**src/rtl/time_tx_pkg.sv**
```systemverilog
// Shared definitions for the duration-transmit path: FSM encoding, the sync
// byte that optionally leads each frame, and the default UART bit period.
package time_tx_pkg;

  typedef enum logic [2:0] {
    ST_IDLE,
    ST_START,
    ST_DATA,
    ST_STOP,
    ST_DONE
  } txState_t;

  localparam logic [7:0] SYNC_BYTE            = 8'hA5;
  localparam int         DEFAULT_CLKS_PER_BIT = 434;  // 50 MHz / 115200 baud

  // Whole bytes needed to carry a value of the given bit width.
  function automatic int bytesFor(input int width);
    return (width + 7) / 8;
  endfunction

endpackage

```
**src/rtl/uart_baud_tick.sv**
```systemverilog
// Bit-period timer: one-cycle bitTick every CLKS_PER_BIT clocks, with the
// count forced back to zero on the edge a new frame is accepted.
module uart_baud_tick
  import time_tx_pkg::*;
#(
  parameter int CLKS_PER_BIT = DEFAULT_CLKS_PER_BIT
) (
  input  logic clk,
  input  logic rst,
  input  logic restart,
  output logic bitTick
);

  localparam int                CNT_W    = $clog2(CLKS_PER_BIT);
  localparam logic [CNT_W-1:0]  LAST_CNT = CNT_W'(CLKS_PER_BIT - 1);

  logic [CNT_W-1:0] baudCnt;

  // NOTE: sequential state is written with <= so every flop samples pre-edge values.
  always_ff @(posedge clk or posedge rst) begin
    if (rst) begin
      baudCnt <= '0;
    end else if (restart || baudCnt == LAST_CNT) begin
      baudCnt <= '0;
    end else begin
      baudCnt <= baudCnt + 1'b1;
    end
  end

  assign bitTick = (baudCnt == LAST_CNT);

endmodule

```
**src/rtl/time_duration_uart_tx.sv**
```systemverilog
// Captures the measured duration on send and shifts it out as 8N1 bytes, MSB
// byte first. Define TIME_TX_HEADER_EN to prefix each frame with SYNC_BYTE.
module time_duration_uart_tx
  import time_tx_pkg::*;
#(
  parameter int CLKS_PER_BIT = DEFAULT_CLKS_PER_BIT,
  parameter int DATA_WIDTH   = 26
) (
  input  logic                  clk,
  input  logic                  rst,
  input  logic                  send,
  input  logic [DATA_WIDTH-1:0] timeDuration,
  output logic                  tx,
  output logic                  busy,
  output logic                  done
);

  localparam int NUM_BYTES = bytesFor(DATA_WIDTH);
  localparam int PAD_W     = NUM_BYTES * 8;
`ifdef TIME_TX_HEADER_EN
  localparam int HDR_BYTES = 1;
`else
  localparam int HDR_BYTES = 0;
`endif
  localparam int FRAME_BYTES = NUM_BYTES + HDR_BYTES;
  localparam int FRAME_W     = FRAME_BYTES * 8;
  localparam int IDX_W       = (FRAME_BYTES > 1) ? $clog2(FRAME_BYTES) : 1;
  localparam logic [IDX_W-1:0] LAST_BYTE_IDX = IDX_W'(FRAME_BYTES - 1);

  txState_t           state, stateNext;
  logic [FRAME_W-1:0] frameReg, frameNext, frameLoad;
  logic [IDX_W-1:0]   byteIdx, byteIdxNext;
  logic [2:0]         bitIdx, bitIdxNext, bitIdxInc;
  logic [7:0]         curByte;
  logic               txNext, busyNext, doneNext;
  logic               startFrame, bitTick;

  // Zero-extension keeps the pad bits above DATA_WIDTH at 0.
`ifdef TIME_TX_HEADER_EN
  assign frameLoad = {SYNC_BYTE, PAD_W'(timeDuration)};
`else
  assign frameLoad = PAD_W'(timeDuration);
`endif

  // The byte on the wire always sits in the top 8 bits of the frame register.
  assign curByte   = frameReg[FRAME_W-1 -: 8];
  assign bitIdxInc = bitIdx + 3'd1;

  uart_baud_tick #(
    .CLKS_PER_BIT(CLKS_PER_BIT)
  ) baudTick (
    .clk    (clk),
    .rst    (rst),
    .restart(startFrame),
    .bitTick(bitTick)
  );

  // NOTE: the frame register is reset too, so no X can reach tx after a mid-frame reset.
  always_ff @(posedge clk or posedge rst) begin
    if (rst) begin
      state    <= ST_IDLE;
      frameReg <= '0;
      byteIdx  <= '0;
      bitIdx   <= '0;
      tx       <= 1'b1;
      busy     <= 1'b0;
      done     <= 1'b0;
    end else begin
      state    <= stateNext;
      frameReg <= frameNext;
      byteIdx  <= byteIdxNext;
      bitIdx   <= bitIdxNext;
      tx       <= txNext;
      busy     <= busyNext;
      done     <= doneNext;
    end
  end

  // Outputs are computed from the next state and registered, so the TX pin is glitch-free.
  always_comb begin
    // NOTE: every variable gets a default first so no branch can infer a latch.
    stateNext   = state;
    frameNext   = frameReg;
    byteIdxNext = byteIdx;
    bitIdxNext  = bitIdx;
    txNext      = 1'b1;
    startFrame  = 1'b0;

    unique case (state)
      ST_IDLE: begin
        if (send) begin
          stateNext   = ST_START;
          frameNext   = frameLoad;
          byteIdxNext = LAST_BYTE_IDX;
          bitIdxNext  = '0;
          txNext      = 1'b0;
          startFrame  = 1'b1;
        end
      end

      ST_START: begin
        txNext = 1'b0;
        if (bitTick) begin
          stateNext = ST_DATA;
          txNext    = curByte[bitIdx];
        end
      end

      ST_DATA: begin
        txNext = curByte[bitIdx];
        if (bitTick) begin
          bitIdxNext = bitIdxInc;
          if (bitIdx == 3'd7) begin
            stateNext = ST_STOP;
            txNext    = 1'b1;
          end else begin
            txNext = curByte[bitIdxInc];
          end
        end
      end

      ST_STOP: begin
        if (bitTick) begin
          if (byteIdx == '0) begin
            stateNext = ST_DONE;
          end else begin
            stateNext   = ST_START;
            byteIdxNext = byteIdx - 1'b1;
            frameNext   = frameReg << 8;
            txNext      = 1'b0;
          end
        end
      end

      ST_DONE: begin
        stateNext = ST_IDLE;
      end

      default: begin
        stateNext = ST_IDLE;
      end
    endcase

    busyNext = (stateNext == ST_START) || (stateNext == ST_DATA) || (stateNext == ST_STOP);
    doneNext = (stateNext == ST_DONE);
  end

endmodule

```
**config.mk**
```make
export PLATFORM = asap7
export DESIGN_NAME = time_duration_uart_tx
export DESIGN_NICKNAME = d
export VERILOG_FILES = /design/src/rtl/time_tx_pkg.sv /design/src/rtl/uart_baud_tick.sv /design/src/rtl/time_duration_uart_tx.sv
export SDC_FILE = /design/constraint.sdc
export NUM_CORES = 1
export LEC_CHECK = 0
export CORE_ASPECT_RATIO = 1.5
export CORE_MARGIN = 3
export CORE_UTILIZATION = 58
export CORNER = WC
export CTS_BUF_LIST = BUFx4_ASAP7_75t_R BUFx8_ASAP7_75t_R
export DETAILED_ROUTE_END_ITERATION = 8
export DONT_BUFFER_PORTS = 1
export PLACE_DENSITY_LB_ADDON = 0.15
export SETUP_SLACK_MARGIN = 15.0
export SLEW_MARGIN = 25
export SYNTH_ARGS = -nofsm -noshare
export SYNTH_HDL_FRONTEND = slang
export SYNTH_SLANG_ARGS = --single-unit
```
**constraint.sdc**
```tcl
# times in ps, capacitances in fF
create_clock -name clk -period 430 [get_ports clk]
set_clock_uncertainty 10 [all_clocks]
set_input_delay 43 -clock clk [delete_from_list [all_inputs] [get_ports clk]]
set_output_delay 43 -clock clk [all_outputs]
set_load 10 [all_outputs]
```
Word level (Yosys, flattened, before mapping)
Cells that the tools add are included.
Widths: inputs -> output; s select.
- register bits: 52
- input bits: 29
- output and inout port bits: 3
- word-level logic and storage cells: 67
- $add $sub $neg: 3
- magnitude comparators: 2
- equality and inequality tests: 13
- multiplexer cells: 32
- reduce and logical (&&, ||, !) cells: 9
- operator list (kind ; count):
    $mux 32 ; 3
    $pmux 32 s2 ; 1
    $mux 3 ; 8
    $eq 3x2->1 const B ; 4
    $pmux 3 s4 ; 1
    $mux 1 ; 10
    $add 9x1->9 const B ; 1
    $eq 9x9->1 const B ; 1
    $mux 9 ; 1
    $lt 3x4->1 const B ; 2
    $bmux 1 s3 ; 2
    $eq 3x1->1 const B ; 2
    $eq 3x3->1 const B ; 2
    $mux 2 ; 3
    $pmux 3 s2 ; 1
    $ne 2x1->1 const B ; 2
    $ne 2x2->1 const B ; 2
    $pmux 1 s4 ; 1
    $pmux 2 s2 ; 1
    $reduce_and 4->1 ; 1
    $reduce_bool 2->1 ; 2
    $add 3x1->3 const B ; 1
    $logic_not 3->1 ; 1
    $logic_or 1x1->1 ; 3
    3 further kinds ; 3

Logic depth before layout (Yosys ltp)
Gate-level depths: netlist (run 1).
- depth after elaboration: 7
- depth in mapped cells: 7
- mapped depth without buffers: 6

Cells and area by module
Synthesis (run 1) repeated with hierarchy kept, for this count alone.
- cells, all modules: 271
- area total of the unflattened synthesis: 40.328 um^2
- by module, submodules not included (module ; times used ; cells each ; area each (um^2) ; sequential area each (um^2)):
    time_duration_uart_tx ; 1 ; 225 ; 32.980 ; 15.921
    uart_baud_tick ; 1 ; 46 ; 7.348 ; 3.412

Worst setup path after synthesis (run 1)
OpenSTA, ideal clock, no wires.
- path kind: register -> register
- from: register, netlist name done
- to: register frameReg[11]
- library setup time: 37.8 ps
- data arrival time: 429.0 ps
- data required time: 382.2 ps
- slack: -46.8 ps
- cell stages (with the launch flop): 8
- path buffers: 2
- period minus slack after synthesis: 476.8 ps
- path through: DFFASRHQNx1 -> INVx1 -> OR3x1 -> BUFx3 -> BUFx2 -> NAND2x1 -> OA211x2 -> AOI21x1
- RTL lines (element ; RTL line ; source):
    end signal, assigned ; time_duration_uart_tx.sv:70 ; frameReg <= frameNext;
    end, declared ; time_duration_uart_tx.sv:31 ; logic [FRAME_W-1:0] frameReg, frameNext, frameLoad;

==> metrics.md, run 1 <==
| Metric | Value |
|---|---|
| Power Density | 5890 nW/µm² |
| Dpl hpwl | 529 µm |
| Starting Density | 60.3% |
| Measured slew at the worst slew-check pin | 157 ps |
| Max cap viols | 0 |
| Worst r2r dst | frameReg[15] |
| Multi-input gate area | 17.2 µm² |
| Cell Area, Placed | 44.1 µm² |
| Adder-cell share of the synthesized area | 0% |
| CTS buffer count | 5 |
| IO Count | 32 |
| Final WL | 744 µm |
| CTS Buffer Depth | 2 |
| Cell with the most instances after synthesis | DFFASRHQNx1 |
| Finish-stage setup viols | 0 |
| Worst-Skew Late Latency | 83 ps |
| CTS tree | built |
| R2r setup slk | 14 ps |
| Critical path capture point type | flip-flop |
| Seq/Total Area, Yosys | 49.7% |
| Setup Crit Path Kind | reg -> reg |
| Startpoint Class | flip-flop |
| Yosys warns | 1 |
| Hold Crit Class | in -> reg |
| Leakage | 484 nW |
| Synth area leaders | DFFASRHQNx1 (50%), OA211x2 (6.6%), NAND2x1 (6.1%) |
| Crit path max fanout | 33 |
| # rows | 36 |
| Prevailing post-synth register cell | DFFASRHQNx1 |
| Port Buffers | 0 |
| Layout Cells excl Fill | 445 |
| HP Start | timeDuration[22] |
| Full die area | 203 µm² |
| Synth top cells by count | DFFASRHQNx1 (51), INVx1 (27), NAND2x1 (27) |
| Worst EP required | 475 ps |
| Antenna Cells | 0 |
| RD Place Congestion | 0.511 |
| Cells after Synth | 265 |
| Synthesized area | 38.9 µm² |
| Drt pass-1 iters | 3 |
| Max Freq | 2400 MHz |
| Initial DRC Count | 126 |
| Reg2reg start | done |
| Area grow syn2layout | 23.5% |
| Post-route design area | 48.1 µm² |
| Core outline area | 64.6 µm² |
| Die Span Y | 16.0 µm |
| Slew Viols, Final | 0 |
| Worst setup margin | 14.1 ps |
| Grt ovf | 0 |
| Area share of and/or/nand/nor cells after synthesis | 21.1% |
| Root buffer cell | BUFx4 |
| Reg clk slew, reported paths | 43 ps |
| XOR/XNOR share of the synthesized area | 1.24% |
| Gr usage total | 4.39% |
| Final worst path period share | 96.7% |
| Largest family of logic cells by synthesized area | compound AO/OA/AOI/OAI gates |
| Synthesis-stage register bit count | 51 |
| RSZ-0062 raised after global routing | yes |
| Final Hold Viols | 0 |
| Layout Nets | 401 |
| Yosys top cell area share | 49.7% |
| Fillers | 335 |
| Syn Area/Cell | 0.147 µm² |
| Synth cell types | 27 |
| Vias per inst | 6.15 |
| Arr. time, crit path | 461 ps |
| DIE WIDTH | 12.7 µm |
| Worst relative slew slack | 50.9% |
| DP Worst Slack | 17.9 ps |
| Global-route wire length before repair | 1200 µm |
| Hold EP | frameReg[22] |
| Average wire per standard cell | 1.67 µm |
| Register area | 19.3 µm² |
| DR vias | 2,736 |
| Share of post-route cells with drive strength above 1 | 32.4% |
| Placed cell count | 396 |
| Cell taking the most area after synthesis | DFFASRHQNx1 |
| Vias in the first global route | 2,554 |
| Hold Path Depth | 4 |
| Fin crit period | 416 ps |
| Post-synth ARST share | 100% |
| Compound-gate portion of the synthesized area | 21.3% |
| DRC | 0 |
| H-tree Lvls | 2 |
| Cells on worst reg2reg path | 5 |
| Clock Sinks | 51 |
| Largest net degree at the start of global routing | 34 |
| Outcome | finished clean |
| Remaining antenna violation count | 0 |
| Peak VDD IR | 0.00282 V |
==> worst max path at each step <==
stage                   startpoint                   to  slack (ps)  depth (start not counted)
3_3_place_gp   baudTick.baudCnt[8]         frameReg[10]          22                          6
5_1_grt        baudTick.baudCnt[0]          frameReg[7]           5                          6
6_report                      done         frameReg[15]          14                          5
2_1_floorplan  baudTick.baudCnt[0]  baudTick.baudCnt[8]         -25                          6
4_1_cts        baudTick.baudCnt[8]          frameReg[2]          15                          6
3_5_place_dp   baudTick.baudCnt[2]  baudTick.baudCnt[8]          18                          6
==> area by class of cell <==
cell class	count	share of cell area [%]
clock buffer	8	2.00
inverter	27	2.55
multi-input combinational	169	35.7
sequential	51	40.2
tap	72	4.37
tie	51	4.64
timing repair buffer	67	10.6
==> sequential cells by signal (all words and copies together) (netlist names) <==
name / cells
frameReg: 32
busy: 1
baudTick.baudCnt: 9
bitIdx: 3
tx: 1
byteIdx: 2
done: 1
state: 2
==> critical path, cell delays in order, from the launching register on <==
cell	delay (ps)
DFFASRHQNx1	124
AND4x1	44
AND3x4	49
OR2x6	63
OA211x2	71
AOI21x1	20
==> cell usage in the layout, fill, tap and decap left out, types with 2 or more instances in the layout <==
| cell | netlist | routed |
|---|---|---|
| NOR2x1 | 8 | 7 |
| BUFx2 | 12 | 62 |
| OR3x1 | 14 | 14 |
| AND3x1 | 20 | 19 |
| AOI21x1 | 19 | 19 |
| BUFx4 | 0 | 6 |
| AO21x1 | 19 | 19 |
| BUFx8 | 0 | 2 |
| TIEHIx1 | 1 | 51 |
| BUFx3 | 4 | 2 |
| AND2x2 | 9 | 9 |
| OA211x2 | 22 | 22 |
| OAI21x1 | 10 | 10 |
| INVx1 | 27 | 25 |
| XOR2x2 | 2 | 2 |
| NAND2x1 | 27 | 27 |
| AND4x1 | 5 | 5 |
| OR2x2 | 5 | 4 |
| DFFASRHQNx1 | 51 | 51 |
==> where the power goes <==
group	switching, mW	internal (mW)
clock network	0.0332	0.0319
logic	0.0341	0.0405
registers	0.0175	0.126
total	0.0848	0.198
==> cell families (layout without fill, tap and decap cells) <==
logic type | count (synthesis) | in the layout
simple gates | 91 | 91
compound gates | 75 | 75
flops | 51 | 51
buf+inv | 44 | 102
xor+xnor | 3 | 3
other cells | 1 | 51
==> per-stage QoR <==
| step | hold WS [ps] | power (mW) | utilization, % | TNS, ps |
|---|---|---|---|---|
| 6_report | 4.29 | 0.283 | 74.5 | 0 |
| 5_1_grt | 1.37 | 0.292 | 74.5 | 0 |
| 4_1_cts | 4.17 | 0.282 | 74.3 | 0 |
| 3_5_place_dp | 56.8 | 0.214 | 68.3 | 0 |
| 3_3_place_gp | 56.9 | 0.212 | 68.3 | 0 |
| 2_1_floorplan | 59.0 | 0.201 | - | -25.1 |
==> metal layers <==
metal	wire, µm	vias to the layer above	track usage (%)
M1	-	1062	-
M6	0	0	0
M2	225	1501	7.90
M5	31	0	1.59
M3	385	157	9.08
M4	101	16	2.84
M7	0	-	0
==> repair_timing <==
item | in CTS | in global routing
cloned | 0 | 0
hold buffers | 39 | 0
setup buffers | 0 | 2
endpoints found under the setup margin | 5 | 27
endpoints found under the hold margin | 50 | 0
resized for setup | 1 | 0
pin swaps | 0 | 2
(Power assumes the default switching activity.)
==> inputs of run 2 (changes only) <==
ABC_AREA = 1   (was unset)
CORE_UTILIZATION = 60   (was 58)
CTS_CLUSTER_DIAMETER = 5   (was unset)
clock period = 400 ps   (was 430 ps; I/O delays follow)
==> run 2 against run 1 <==
  * The flow now finishes with violations (negative setup slack)
  * Synthesized cell count rose by 26%
  * Final area rose by 31%
  * Combinational power is 76% lower
  * Non-clock buffer count grew 48
  * Critical endpoint is now byteIdx[1]
  * Core utilization is 8.7 points higher
  * Sequential power decreased by 47%
==> metrics.md, run 2 <==
| Metric | Value |
|---|---|
| Critical path capture point type | flip-flop |
| Fin crit period | 402 ps |
| Prevailing post-synth register cell | DFFASRHQNx1 |
| DR vias | 3,576 |
| Final WL | 1110 µm |
| Outcome | finished with violations |
| IO Count | 32 |
| Power Density | 2620 nW/µm² |
| Arr. time, crit path | 449 ps |
| Vias in the first global route | 3,377 |
| Synthesis-stage register bit count | 51 |
| Startpoint Class | flip-flop |
| Grt ovf | 0 |
| Cell with the most instances after synthesis | DFFASRHQNx1 |
| Largest net degree at the start of global routing | 25 |
| Seq/Total Area, Yosys | 41.1% |
| Fillers | 275 |
| Peak VDD IR | 0.00186 V |
| Max FFs per register | 32 |
| Finish-stage setup viols | 5 |
| Starting Density | 62.2% |
| Register area | 19.3 µm² |
| Failing checks | negative setup slack |
| Worst relative slew slack | 50.5% |
| Average wire per standard cell | 1.96 µm |
| Area grow syn2layout | 33.6% |
| CTS Buffer Depth | 2 |
| Core outline area | 75.6 µm² |
| DRC | 0 |
| Post-synth ARST share | 100% |
| Gr usage total | 5.39% |
| Die Span Y | 16.8 µm |
| Drt pass-1 iters | 4 |
| Leakage | 857 nW |
| Cell taking the most area after synthesis | DFFASRHQNx1 |
| Setup Crit Path Kind | reg -> reg |
| Multi-input gate area | 25.3 µm² |
| Reg clk slew, reported paths | 43 ps |
| Max Freq | 2490 MHz |
| Max cap viols | 0 |
| Cell Area, Placed | 53.1 µm² |
| Dpl hpwl | 677 µm |
| Setup tns final | -4.16 ps |
| Biggest register | frameReg |
| Clock Sinks | 51 |
| Most frequent cells in the layout | BUFx2 (87), DFFASRHQNx1 (51), TIEHIx1 (51), OAI21x1 (49), INVx1 (39) |
| CTS buffer count | 5 |
| Final worst path period share | 101% |
| Root buffer cell | BUFx4 |
| Full die area | 223 µm² |
| Antenna Cells | 0 |
| Final Hold Viols | 0 |
| RD Place Congestion | 0.581 |
| DIE WIDTH | 13.2 µm |
| Vias per inst | 6.31 |
| Layout Nets | 517 |
| Port Buffers | 0 |
| RSZ-0062 raised after global routing | yes |
| Worst-Skew Late Latency | 86 ps |
| Measured slew at the worst slew-check pin | 158 ps |
| Remaining antenna violation count | 0 |
| Synthesized area | 47.1 µm² |
| Share of post-route cells with drive strength above 1 | 33.5% |
| Synth top cells by count | DFFASRHQNx1 (51), OAI21x1 (49), INVx1 (42) |
| Global-route wire length before repair | 1600 µm |
| Slew Viols, Final | 0 |
| Initial DRC Count | 113 |
| Worst setup margin | -2.18 ps |
| H-tree Lvls | 2 |
| Cells after Synth | 333 |
| Synth cell types | 27 |
| Hold Crit Class | in -> reg |
| CTS tree | built |
| Top Registers | frameReg: 32 flops, baudTick.baudCnt: 9 flops, bitIdx: 3 flops |
| Worst EP required | 447 ps |
| Yosys warns | 1 |
| Syn Area/Cell | 0.141 µm² |
| Synth area leaders | DFFASRHQNx1 (41%), OAI21x1 (12%), NAND2x1 (6.1%) |
| Yosys top cell area share | 41.1% |
| # rows | 39 |
| Commonest non-fill, non-tap cell in the layout | BUFx2 |
| Post-route design area | 62.9 µm² |
| Worst hold slack | 8.48 ps |
| Crit path max fanout | 6 |
-- run 2: final timing paths --
check	endpoint	cells past startpoint	slack, ps	from
setup / recovery	byteIdx[1]	9	-2	baudTick.baudCnt[1]
hold / removal	frameReg[18]	4	8	timeDuration[18]
setup reg to reg	byteIdx[1]	9	-2	baudTick.baudCnt[1]
hold reg to reg	frameReg[20]	1	75	frameReg[20]
max in group asynchronous	tx	4	287	rst
min in group asynchronous	frameReg[26]	4	18	rst
-- run 2: logic make-up after synthesis --
family / after synthesis / synth area share, %
XOR/XNOR: 2 / 0.682
flip-flops: 51 / 41.1
AO/OA/AOI/OAI: 97 / 23.0
buffers and inverters: 64 / 9.08
other: 1 / 0.0930
AND/OR/NAND/NOR: 118 / 26.0
-- run 2: report_power, final --
part	total [mW]	switching, mW	leakage (nW)	internal [mW]
combinational	0.0179	0.00990	728	0.00724
clock	0.0717	0.0373	16.5	0.0343
sequential	0.0752	0	112	0.0751
-- run 2: timing repair --
| item | 4_1_cts | 5_1_grt |
|---|---|---|
| endpoints found under the setup margin | 39 | 46 |
| hold buffers | 49 | 0 |
| resized for setup | 23 | 29 |
| setup buffers | 7 | 10 |
| pin swaps | 3 | 15 |
| endpoints found under the hold margin | 49 | 0 |
| cloned | 4 | 3 |
-- run 2: stage by stage --
step / utilization (%) / total power, mW / instances / setup slack [ps]
2_1_floorplan: - / 0.0865 / 383 / -74.9
3_3_place_gp: 70.3 / 0.0873 / 486 / 7.00
3_5_place_dp: 70.3 / 0.0873 / 486 / 2.63
4_1_cts: 78.7 / 0.162 / 554 / 6.98
5_1_grt: 83.1 / 0.169 / 567 / -15.9
6_report: 83.1 / 0.165 / 567 / -2.18
-- run 2: metal layers --
layer	part of all wire (%)	wire [µm]	GRT usage [%]
M5	3.0	33	1.86
M7	0	0	0
M2	27	301	8.67
M3	59	660	12.9
M4	11	118	2.56
M6	0	0	0
-- run 2: cell type report --
class | instances | area share (%)
clock buffers | 8 | 1.53
inverters | 47 | 3.53
multi-input cells | 217 | 40.2
flip-flops and latches | 51 | 30.8
well taps | 78 | 3.62
tie cells | 51 | 3.55
repair buffers | 115 | 16.9
-- run 2: worst max-delay path, stage by stage (launching register included) --
cell and delay [ps]:
DFFASRHQNx1 102, INVx2 21, NOR2x1 29, NAND3x2 23
NOR2x2 20, AOI21x1 20, BUFx6f 35, OR2x6 54
BUFx6f 37, OAI21x1 20
==> inputs of run 3 (changes only) <==
ABC_AREA = unset   (was 1)
SKIP_CTS_REPAIR_TIMING = 1   (was unset)
==> run 3 against run 2 <==
  * The run still ends with negative setup slack unresolved
  * Core utilization increased by 2.9 points
  * Fmax decreased by 4.0%
  * Non-clock buffer count is 4 lower
  * Critical path depth down 3
  * Register-to-register slack got worse by 17 ps
  * Routed wire length decreased by 14%
  * Hold slack got worse by 4.8 ps
  * Combinational power grew to 5.0 times the previous value
  * Worst setup slack lost 17 ps
  * Clock power down 16%
  * Sequential cell count did not move
  * Global-route usage shrank 1.1 points
==> metrics.md, run 3 (synthesized netlist as in run 1, its figures left out) <==
| Metric | Value |
|---|---|
| Outcome | finished with violations |
| Failing checks | negative setup slack |
| Gr usage total | 4.34% |
| Biggest register | frameReg |
| Final WL | 952 µm |
| Hold Crit Class | in -> reg |
| Initial DRC Count | 79 |
| Worst relative slew slack | 49.3% |
| Final core occ | 86.1% |
| Internal power | 209 µW |
| CTS tree | built |
| Worst r2r dst | baudTick.baudCnt[8] |
| CTS Buffer Depth | 2 |
| Startpoint Class | flip-flop |
| Setup Crit Path Kind | reg -> reg |
| M2 usage in global routing | 7.14% |
| Peak VDD IR | 0.00233 V |
| Max cap viols | 0 |
| Crit path max fanout | 3 |
| Cells on worst reg2reg path | 6 |
| Arr. time, crit path | 468 ps |
| Worst setup margin | -18.9 ps |
| Reg2reg start | baudTick.baudCnt[0] |
| Remaining antenna violation count | 0 |
| Port Buffers | 0 |
| Clock Sinks | 51 |
| Grt ovf | 0 |
| Core outline area | 61.7 µm² |
| Post-route design area | 53.1 µm² |
| H-tree Lvls | 2 |
| Reg power frac | 50.9% |
| M4 Resource Use GR | 3.10% |
| Setup tns final | -140 ps |
| Largest net degree at the start of global routing | 31 |
| Final Hold Viols | 0 |
| Starting Density | 63.0% |
| Vias in the first global route | 2,448 |
| DP Worst Slack | -9.67 ps |
| Root buffer cell | BUFx4 |
| Worst-Skew Late Latency | 83 ps |
| Hold Path Depth | 4 |
| Leakage | 623 nW |
| Critical path capture point type | flip-flop |
| Comb power frac | 29.4% |
| Global-route wire length before repair | 1130 µm |
| Most frequent cells in the layout | BUFx2 (90), DFFASRHQNx1 (51), TIEHIx1 (51), NAND2x1 (27), INVx1 (23) |
| DR vias | 3,153 |
| RD Place Congestion | 0.497 |
| Average wire per standard cell | 1.94 µm |
| Dpl hpwl | 573 µm |
| Layout Nets | 449 |
| Worst EP required | 449 ps |
| Clk pwr share | 19.7% |
| Fin crit period | 419 ps |
| Antenna Cells | 0 |
| Switching share of power | 31.5% |
| Measured slew at the worst slew-check pin | 162 ps |
| M3 global-route usage | 9.13% |
| Vias per inst | 6.43 |
| Area grow syn2layout | 36.5% |
| Cell Area, Placed | 45.2 µm² |
| Drt pass-1 iters | 4 |
| Power Density | 5750 nW/µm² |
| Max FFs per register | 32 |
| Finish-stage setup viols | 29 |
| DRC | 0 |
| Top Registers | frameReg: 32 flops, baudTick.baudCnt: 9 flops, bitIdx: 3 flops |
| Hold EP | frameReg[24] |
| Reg clk slew, reported paths | 41 ps |
| Full die area | 200 µm² |
| # rows | 35 |
| Commonest non-fill, non-tap cell in the layout | BUFx2 |
| RSZ-0062 raised after global routing | yes |
| Grt peak-use layer | M3 |
| Share of post-route cells with drive strength above 1 | 41.7% |
| Slew Viols, Final | 0 |
| IO Count | 32 |
| CTS buffer count | 5 |
| DIE WIDTH | 12.6 µm |
| R2r setup slk | -19 ps |
| Final worst path period share | 105% |
| Die Span Y | 15.9 µm |
| Max Freq | 2390 MHz |
| HP Start | timeDuration[24] |
| Sw power | 96.1 µW |
[run 3: cell types whose count changed in the layout (fill, tap and decap cells not counted), moves of 6 or more]
cell     delta
AND3x1      +8
INVx1      -16
NAND3x1     -6
NOR2x1     -22
NOR3x2     -11
OA211x2    +22
OAI21x1    -39
[run 3: critical path: stages (launching register included)]
cell         delay, ps
DFFASRHQNx1        113
OR3x1               58
OR3x1               50
OR3x1               47
OR2x2               40
XOR2x2              50
AND2x4              27
[run 3: worst max path at each step]
| stage | startpoint | to | slack (ps) | depth (start not counted) |
|---|---|---|---|---|
| floorplan | baudTick.baudCnt[0] | baudTick.baudCnt[8] | -55 | 6 |
| global placement | baudTick.baudCnt[0] | baudTick.baudCnt[8] | -2 | 6 |
| detailed placement | baudTick.baudCnt[0] | baudTick.baudCnt[8] | -10 | 6 |
| CTS | baudTick.baudCnt[0] | baudTick.baudCnt[8] | -12 | 6 |
| global route | baudTick.baudCnt[0] | baudTick.baudCnt[8] | -24 | 6 |
| finish | baudTick.baudCnt[0] | baudTick.baudCnt[8] | -19 | 6 |
[run 3: power groups by stage]
stage | clock [mW] | combinational (mW) | sequential [mW]
CTS | 0.0601 | 0.0760 | 0.154
finish | 0.0601 | 0.0898 | 0.156
global route | 0.0634 | 0.0937 | 0.157
detailed placement | 0 | 0.0759 | 0.157
global placement | 0 | 0.0740 | 0.157
floorplan | 0 | 0.0597 | 0.157
[run 3: routing by layer]
metal,vias up,part of all wire (%),routed length (µm)
M1,1161,-,-
M5,0,3.9,37
M2,1719,27,259
M3,246,54,515
M7,-,0,0
M6,0,0,0
M4,27,15,139
[run 3: final cells by class]
class                   instances  area [µm²]
clock buffers                   6       0.685
clock inverters                 1      0.0583
well taps                      70        2.04
multi-input cells             173        18.2
flip-flops and latches         51        19.3
repair buffers                111        9.33
fillers                       231        8.60
inverters                      27        1.25
tie cells                      51        2.23
[run 3: per-stage QoR]
step / power [mW] / cells / hold slack, ps
2_1_floorplan: 0.217 / 315 / 58.1
3_3_place_gp: 0.231 / 405 / 53.7
3_5_place_dp: 0.233 / 405 / 53.3
4_1_cts: 0.290 / 412 / -46.0
5_1_grt: 0.314 / 490 / 2.10
6_report: 0.306 / 490 / 3.71
